$ cat src/rtl/kelly_portfolio.sv
// kelly_portfolio: multi-stock Kelly trader with a per-stock ledger.
// Accepts one tagged price sample per transaction. It majority-votes the
// indicator buy/sell flags and sizes each trade as a Kelly fraction of the
// current holding. The trade is checked against cash and position before the
// ledger is updated, and the portfolio is then revalued one stock per cycle.
// Ports:
//   clk, rst          rising-edge clock, synchronous active-high reset
//   enable            sample valid, taken when enable && in_ready
//   data_in           {stock_id, price}
//   buy_votes         {RSI_buy, EMA_buy, Momentum_buy}
//   sell_votes        {RSI_sell, EMA_sell, Momentum_sell}
//   in_ready          high only while idle
//   trade_valid       1-cycle pulse when a trade executes
//   trade_side/id/qty/cost  last executed trade (0 = buy, 1 = sell)
//   reject_cnt        buys refused for lack of cash (wraps)
//   cash              current cash
//   equity, pnl       portfolio value and profit vs. initial book
//   equity_valid      1-cycle pulse when equity/pnl are refreshed
module kelly_portfolio #(
    parameter int unsigned N_STOCKS    = 4,
    parameter int unsigned ID_W        = 2,
    parameter int unsigned PRICE_W     = 14,
    parameter int unsigned QTY_W       = 10,
    parameter int unsigned CASH_W      = 24,
    parameter int unsigned EQ_W        = 32,
    parameter int unsigned INIT_CASH   = 25000,
    parameter int unsigned INIT_SHARES = 100,
    parameter int unsigned KELLY_PCT   = 20,
    parameter int unsigned VOTE_TH     = 2
) (
    input  logic                       clk,
    input  logic                       rst,
    input  logic                       enable,
    input  logic [ID_W+PRICE_W-1:0]    data_in,
    input  logic [2:0]                 buy_votes,
    input  logic [2:0]                 sell_votes,
    output logic                       in_ready,
    output logic                       trade_valid,
    output logic                       trade_side,
    output logic [ID_W-1:0]            trade_id,
    output logic [QTY_W-1:0]           trade_qty,
    output logic [QTY_W+PRICE_W-1:0]   trade_cost,
    output logic [7:0]                 reject_cnt,
    output logic [CASH_W-1:0]          cash,
    output logic [EQ_W-1:0]            equity,
    output logic signed [EQ_W-1:0]     pnl,
    output logic                       equity_valid
);

    localparam int unsigned COST_W = QTY_W + PRICE_W;
    // holding * KELLY_PCT needs 7 extra bits for a percentage up to 100
    localparam int unsigned PROD_W = QTY_W + 7;
    localparam int unsigned SUM_W  = ((CASH_W > COST_W) ? CASH_W : COST_W) + 1;
    localparam logic [CASH_W-1:0] CASH_MAX = '1;

    typedef enum logic [1:0] {IDLE, CALC, EXEC, VALUE} state_t;

    state_t state, state_n;
    logic   accept_c, last_c;

    // registered transaction
    logic [ID_W-1:0]    r_id;
    logic [PRICE_W-1:0] r_price;
    logic [1:0]         r_nb, r_ns;

    // decision from CALC, applied in EXEC
    logic               d_trade, d_side, d_rej;
    logic [QTY_W-1:0]   d_qty;
    logic [COST_W-1:0]  d_cost;

    // ledger
    logic [QTY_W-1:0]   holding    [N_STOCKS];
    logic [PRICE_W-1:0] last_price [N_STOCKS];

    // revaluation
    logic [ID_W-1:0]    val_idx;
    logic [EQ_W-1:0]    acc_eq, acc_px;

    function automatic logic [1:0] pop3(input logic [2:0] v);
        return {1'b0, v[0]} + {1'b0, v[1]} + {1'b0, v[2]};
    endfunction

    // State register
    always_ff @(posedge clk) begin
        if (rst) state <= IDLE;
        else     state <= state_n;
    end

    // Next-state and control strobes
    always_comb begin
        state_n  = state;
        accept_c = 1'b0;
        last_c   = 1'b0;
        case (state)
            IDLE: begin
                if (enable) begin
                    accept_c = 1'b1;
                    state_n  = CALC;
                end
            end
            CALC: state_n = EXEC;
            EXEC: state_n = VALUE;
            VALUE: begin
                if (val_idx == ID_W'(N_STOCKS - 1)) begin
                    last_c  = 1'b1;
                    state_n = IDLE;
                end
            end
            default: state_n = IDLE;
        endcase
    end

    // Trade decision: vote, Kelly sizing, cash/position checks
    logic [QTY_W-1:0]  h_c, q_kelly_c, q_c;
    logic [PROD_W-1:0] prod_c, qfull_c;
    logic [COST_W-1:0] cost_c;
    logic [QTY_W:0]    hsum_c;
    logic              buy_v_c, sell_v_c, buy_c, sell_c, trade_c, reject_c;

    always_comb begin
        h_c       = holding[r_id];
        prod_c    = PROD_W'(h_c) * PROD_W'(KELLY_PCT);
        qfull_c   = prod_c / PROD_W'(100);
        q_kelly_c = (qfull_c == '0) ? QTY_W'(1) : QTY_W'(qfull_c);
        buy_v_c   = (r_nb >= 2'(VOTE_TH));
        sell_v_c  = (r_ns >= 2'(VOTE_TH));
        buy_c     = buy_v_c && !sell_v_c;
        sell_c    = sell_v_c && !buy_v_c;
        q_c       = q_kelly_c;
        if (sell_c && (q_kelly_c > h_c)) q_c = h_c;
        cost_c    = COST_W'(q_c) * COST_W'(r_price);
        hsum_c    = {1'b0, h_c} + {1'b0, q_c};
        trade_c   = 1'b0;
        reject_c  = 1'b0;
        if (buy_c) begin
            if (SUM_W'(cost_c) > SUM_W'(cash)) reject_c = 1'b1;
            else if (!hsum_c[QTY_W])            trade_c  = 1'b1;
        end else if (sell_c && (h_c != '0)) begin
            trade_c = 1'b1;
        end
    end

    // Sell proceeds, saturating at the top of the cash register
    logic [SUM_W-1:0]  sell_sum_c;
    logic [CASH_W-1:0] cash_sell_c;

    always_comb begin
        sell_sum_c  = SUM_W'(cash) + SUM_W'(d_cost);
        cash_sell_c = (sell_sum_c > SUM_W'(CASH_MAX)) ? CASH_MAX : CASH_W'(sell_sum_c);
    end

    // Revaluation step for the current stock
    logic [EQ_W-1:0] eq_next_c, px_next_c, eq_total_c, pnl_c;

    always_comb begin
        eq_next_c  = acc_eq + EQ_W'(holding[val_idx]) * EQ_W'(last_price[val_idx]);
        px_next_c  = acc_px + EQ_W'(last_price[val_idx]);
        eq_total_c = EQ_W'(cash) + eq_next_c;
        pnl_c      = eq_total_c - EQ_W'(INIT_CASH) - EQ_W'(INIT_SHARES) * px_next_c;
    end

    // Datapath and ledger
    always_ff @(posedge clk) begin
        if (rst) begin
            in_ready     <= 1'b1;
            trade_valid  <= 1'b0;
            trade_side   <= 1'b0;
            trade_id     <= '0;
            trade_qty    <= '0;
            trade_cost   <= '0;
            reject_cnt   <= '0;
            cash         <= CASH_W'(INIT_CASH);
            equity       <= EQ_W'(INIT_CASH);
            pnl          <= '0;
            equity_valid <= 1'b0;
            r_id         <= '0;
            r_price      <= '0;
            r_nb         <= '0;
            r_ns         <= '0;
            d_trade      <= 1'b0;
            d_side       <= 1'b0;
            d_rej        <= 1'b0;
            d_qty        <= '0;
            d_cost       <= '0;
            val_idx      <= '0;
            acc_eq       <= '0;
            acc_px       <= '0;
            for (int unsigned i = 0; i < N_STOCKS; i++) begin
                holding[i]    <= QTY_W'(INIT_SHARES);
                last_price[i] <= '0;
            end
        end else begin
            trade_valid  <= 1'b0;
            equity_valid <= 1'b0;
            in_ready     <= (state_n == IDLE);

            if (accept_c) begin
                r_id    <= data_in[ID_W+PRICE_W-1:PRICE_W];
                r_price <= data_in[PRICE_W-1:0];
                r_nb    <= pop3(buy_votes);
                r_ns    <= pop3(sell_votes);
            end

            if (state == CALC) begin
                d_trade <= trade_c;
                d_side  <= sell_c;
                d_qty   <= q_c;
                d_cost  <= cost_c;
                d_rej   <= reject_c;
            end

            if (state == EXEC) begin
                // price is tracked even when no trade is made
                last_price[r_id] <= r_price;
                if (d_rej) reject_cnt <= reject_cnt + 8'd1;
                if (d_trade) begin
                    trade_valid <= 1'b1;
                    trade_side  <= d_side;
                    trade_id    <= r_id;
                    trade_qty   <= d_qty;
                    trade_cost  <= d_cost;
                    if (d_side) begin
                        holding[r_id] <= holding[r_id] - d_qty;
                        cash          <= cash_sell_c;
                    end else begin
                        holding[r_id] <= holding[r_id] + d_qty;
                        cash          <= cash - CASH_W'(d_cost);
                    end
                end
                val_idx <= '0;
                acc_eq  <= '0;
                acc_px  <= '0;
            end

            if (state == VALUE) begin
                val_idx <= val_idx + ID_W'(1);
                acc_eq  <= eq_next_c;
                acc_px  <= px_next_c;
                if (last_c) begin
                    equity       <= eq_total_c;
                    pnl          <= $signed(pnl_c);
                    equity_valid <= 1'b1;
                end
            end
        end
    end

endmodule

$ cat config.mk
export PLATFORM = ihp-sg13g2
export DESIGN_NAME = kelly_portfolio
export DESIGN_NICKNAME = d
export VERILOG_FILES = /design/src/rtl/kelly_portfolio.sv
export SDC_FILE = /design/constraint.sdc
export NUM_CORES = 2
export LEC_CHECK = 0
export CORE_MARGIN = 20
export CORE_UTILIZATION = 65
export CTS_BUF_LIST = sg13g2_buf_16
export DETAILED_ROUTE_END_ITERATION = 8
export DONT_BUFFER_PORTS = 1
export GPL_TIMING_DRIVEN = 0
export PLACE_DENSITY = 0.93
export SLEW_MARGIN = 10
export SYNTH_ARGS = -nofsm -noshare
export SYNTH_HDL_FRONTEND = slang
export SYNTH_SLANG_ARGS = --single-unit
$ cat constraint.sdc
create_clock -name clk -period 8.02 [get_ports clk]
set_clock_uncertainty 0.05 [all_clocks]
set_input_delay 1.604 -clock clk [delete_from_list [all_inputs] [get_ports clk]]
set_output_delay 1.604 -clock clk [all_outputs]
set_load 0.005 [all_outputs]
==> impl_metrics.json <==
{
  "hold_depth": 2,
  "crit_fanout": 8,
  "timing.critical_path.mode_cell": "buf_2",
  "worst_hold_slack_ns": 0.2425,
  "cts_buffers": 53,
  "cp-start-kind": "flip-flop",
  "dp.cells": 7104,
  "grt_antenna_before_repair": 0,
  "hold_end": "last_price[1][5]",
  "vias": 52120,
  "htree_levels": 3,
  "finalNonFillerCells": 7462,
  "hold_buffers": 0,
  "nWellTaps": 0,
  "timing.rr.end": "d_rej",
  "setup_viol": 2,
  "ys_ff_latch": 347,
  "drt_pass1_iterations": 5,
  "arrival_ns": 8.25,
  "drv_cap": 0,
  "globalRouteOverflowTotal": 0,
  "tritoncts_num_sinks": 347,
  "use_metal2_pct": 43.66,
  "grt_use_total_pct": 18.38,
  "powerDensity_nw_per_um2": 54.89,
  "max_freq_ghz": 0.1231,
  "r2r_slack_ns": -0.10,
  "synth_area_per_cell_um2": 11.87,
  "viasPerCell": 6.984,
  "irDropWorstVdd_mv": 4.163,
  "cts_root_buf": "buf_16",
  "finalCoreUtilization_pct": 75.14,
  "final_common_cell": "buf_1",
  "status": "complete, but fails checks",
  "nets": 7482,
  "cpPeakStageDelay_ns": 0.26,
  "min_period_over_period_pct": 101.3,
  "post-route-min-period_ns": 8.121,
  "ant_nets": 0,
  "hold_viol": 0,
  "synthCells": 6466,
  "hold_path_class": "flip-flop to flip-flop",
  "die_w_um": 383.6,
  "hold_start": "last_price[1][5]",
  "critical_path_class": "flip-flop to flip-flop",
  "fin_ws_ns": -0.1006,
  "drc": 0,
  "grt_pass1_wl_mm": 320.6,
  "rr_worst_depth": 63,
  "clk_pin_slew_ns": 0.03,
  "io_buffers": 0,
  "use_metal4_pct": 4.879,
  "routed_wl_mm": 226.1,
  "core-area_um2": 116800,
  "ys.flop_type": "dfrbpq_1",
  "dp_worst_setup_slack_ns": -1.792,
  "die-area_um2": 147100,
  "clock_latency_ns": 0.30,
  "gp_congestion": 0.5500,
  "start_util_pct": 65.71,
  "cts_tree": "done",
  "worst_pin_slew_ns": 0.5347,
  "rows": 90,
  "cellLeakagePower_uw": 2.398,
  "relSlewSlack_pct": 78.68,
  "slowest_stage": "nand4_1",
  "violations": "setup timing",
  "drt_iter0_drc": 6143,
  "critPathTopFamily": "buffers and inverters",
  "yosysSeqAreaShare_pct": 22.16,
  "drv_slew": 0,
  "total_power_uw": 4815,
  "io_pins": 161,
  "mostFrequentLayoutCells": "1077 x buf_1, 912 x nand2_1, 635 x xnor2_1, 605 x nor2_1, 595 x o21ai_1",
  "netlist_area_um2": 76720,
  "busiest_layer": "Metal2",
  "area_delta_synth_final_pct": 14.35,
  "grt_pass1_vias": 44160,
  "drive_gt1_share_pct": 6.634,
  "critPathCaptureType": "flip-flop",
  "grt_start_max_net_pins": 11,
  "crit_buf_inv": 23,
  "yosysWarningCount": 1,
  "crit_required_ns": 8.15,
  "routedWlPerCell_um": 30.30,
  "place_hpwl_mm": 175.0,
  "rsz0062_at_grt": "true",
  "clk_path_buf_depth": 3,
  "ys_types": 41,
  "die_y_um": 383.6,
  "global_route.usage.metal3_pct": 26.86,
  "drv_fanout": 0
}
==> sequential cells by signal, summed over array words and instances (netlist names), 8 cells and up, named ones only <==
register / flops
acc_eq: 32
acc_px: 30
cash: 24
d_cost: 22
d_qty: 8
equity: 32
holding: 40
last_price: 56
pnl: 30
r_price: 14
reject_cnt: 8
trade_cost: 22
trade_qty: 8
==> area by class of cell <==
class	count	area, µm²
Inverter	232	1272
Antenna cell	1	5.443
Timing Repair Buffer	623	5336
Clock inverter	2	18.14
Sequential cell	347	17000
Multi-Input combinational cell	5082	52270
Clock buffer	57	2586
Tie cell	351	2547
Buffer	767	6701
Fill cell	5022	29030
==> what timing repair did <==
item,in CTS,in global routing
pin swaps,58,230
setup buffers,62,275
gates resized for setup,89,231
setup endpoints to repair,29,11
==> through the flow <==
| step | setup TNS (ns) | cell area, µm² |
|---|---|---|
| after detailed placement | -18.84 | 81350 |
| final | -0.1944 | 87730 |
| after floorplan | 0 | 79250 |
| after CTS | 0 | 84770 |
| after global placement | 0 | 79250 |
| after global routing | -1.638 | 87730 |
==> worst max-delay path by stage <==
stage,cells past startpoint,startpoint,to,slack (ns)
2_1_floorplan,57,flip-flop,d_rej,1.38
3_3_place_gp,50,flip-flop,pnl[31],0.15
3_5_place_dp,68,flip-flop,d_rej,-1.79
4_1_cts,58,flip-flop,pnl[31],0.002
5_1_grt,59,flip-flop,d_trade,-0.47
6_report,63,flip-flop,d_rej,-0.10
==> cell families after synthesis <==
family / share of synthesized area (%)
other cells: 0.01892
buf+inv: 10.30
compound gates: 20.84
simple gates: 28.49
flops: 22.16
xor+xnor: 15.55
mux: 2.637
==> cell usage after synthesis, types with 3 or more instances <==
| cell type | number | area share (%) |
|---|---|---|
| a21o_1 | 164 | 2.7 |
| nor2_1 | 622 | 5.9 |
| mux2_1 | 38 | 0.90 |
| or2_1 | 107 | 1.3 |
| nand2_2 | 5 | 0.071 |
| or3_1 | 42 | 0.70 |
| nand4_1 | 79 | 1.1 |
| inv_1 | 230 | 1.6 |
| nand3_1 | 196 | 2.3 |
| buf_1 | 626 | 5.9 |
| nor3_1 | 142 | 1.7 |
| xor2_1 | 187 | 3.5 |
| or4_1 | 16 | 0.30 |
| o21ai_1 | 595 | 7.0 |
| and2_1 | 148 | 1.8 |
| xnor2_1 | 635 | 12 |
| nand2b_1 | 102 | 1.2 |
| buf_2 | 122 | 1.4 |
| nor2b_2 | 4 | 0.066 |
| buf_4 | 39 | 0.74 |
| nand3b_1 | 36 | 0.60 |
| nor4_1 | 44 | 0.62 |
| and4_1 | 30 | 0.57 |
| a21oi_2 | 12 | 0.23 |
| nor2b_1 | 63 | 0.75 |
| a21oi_1 | 506 | 6.0 |
| nor3_2 | 3 | 0.064 |
| a22oi_1 | 167 | 2.4 |
| buf_8 | 14 | 0.43 |
| a221oi_1 | 133 | 2.5 |
| mux4_1 | 35 | 1.7 |
| and3_1 | 44 | 0.73 |
| dfrbpq_1 | 347 | 22 |
| nand2_1 | 924 | 8.7 |
==> per-layer routing <==
| metal | wire length [µm] | share of wire [%] | vias up |
|---|---|---|---|
| Metal2 | 93350 | 41 | 23330 |
| Metal3 | 89750 | 40 | 5047 |
| Metal5 | 2067 | 0.91 | - |
| Metal1 | - | - | 23540 |
| Metal4 | 40920 | 18 | 204 |
==> power by group <==
part	total [µW]	switching, µW	internal, µW
logic	834	499	333
registers	2350	4.58	2350
clock network	1630	591	1040
total	4820	1090	3720
==> worst register-to-register path, delay by kind of cell (launching register included) <==
kind | cells | stage delay, ns
AO/OA/AOI/OAI | 17 | 2.33
multiplexers | 2 | 0.38
AND/OR/NAND/NOR | 19 | 2.24
buffers and inverters | 23 | 2.39
flip-flops | 1 | 0.18
XOR/XNOR | 2 | 0.40
(Power assumes the default switching activity.)
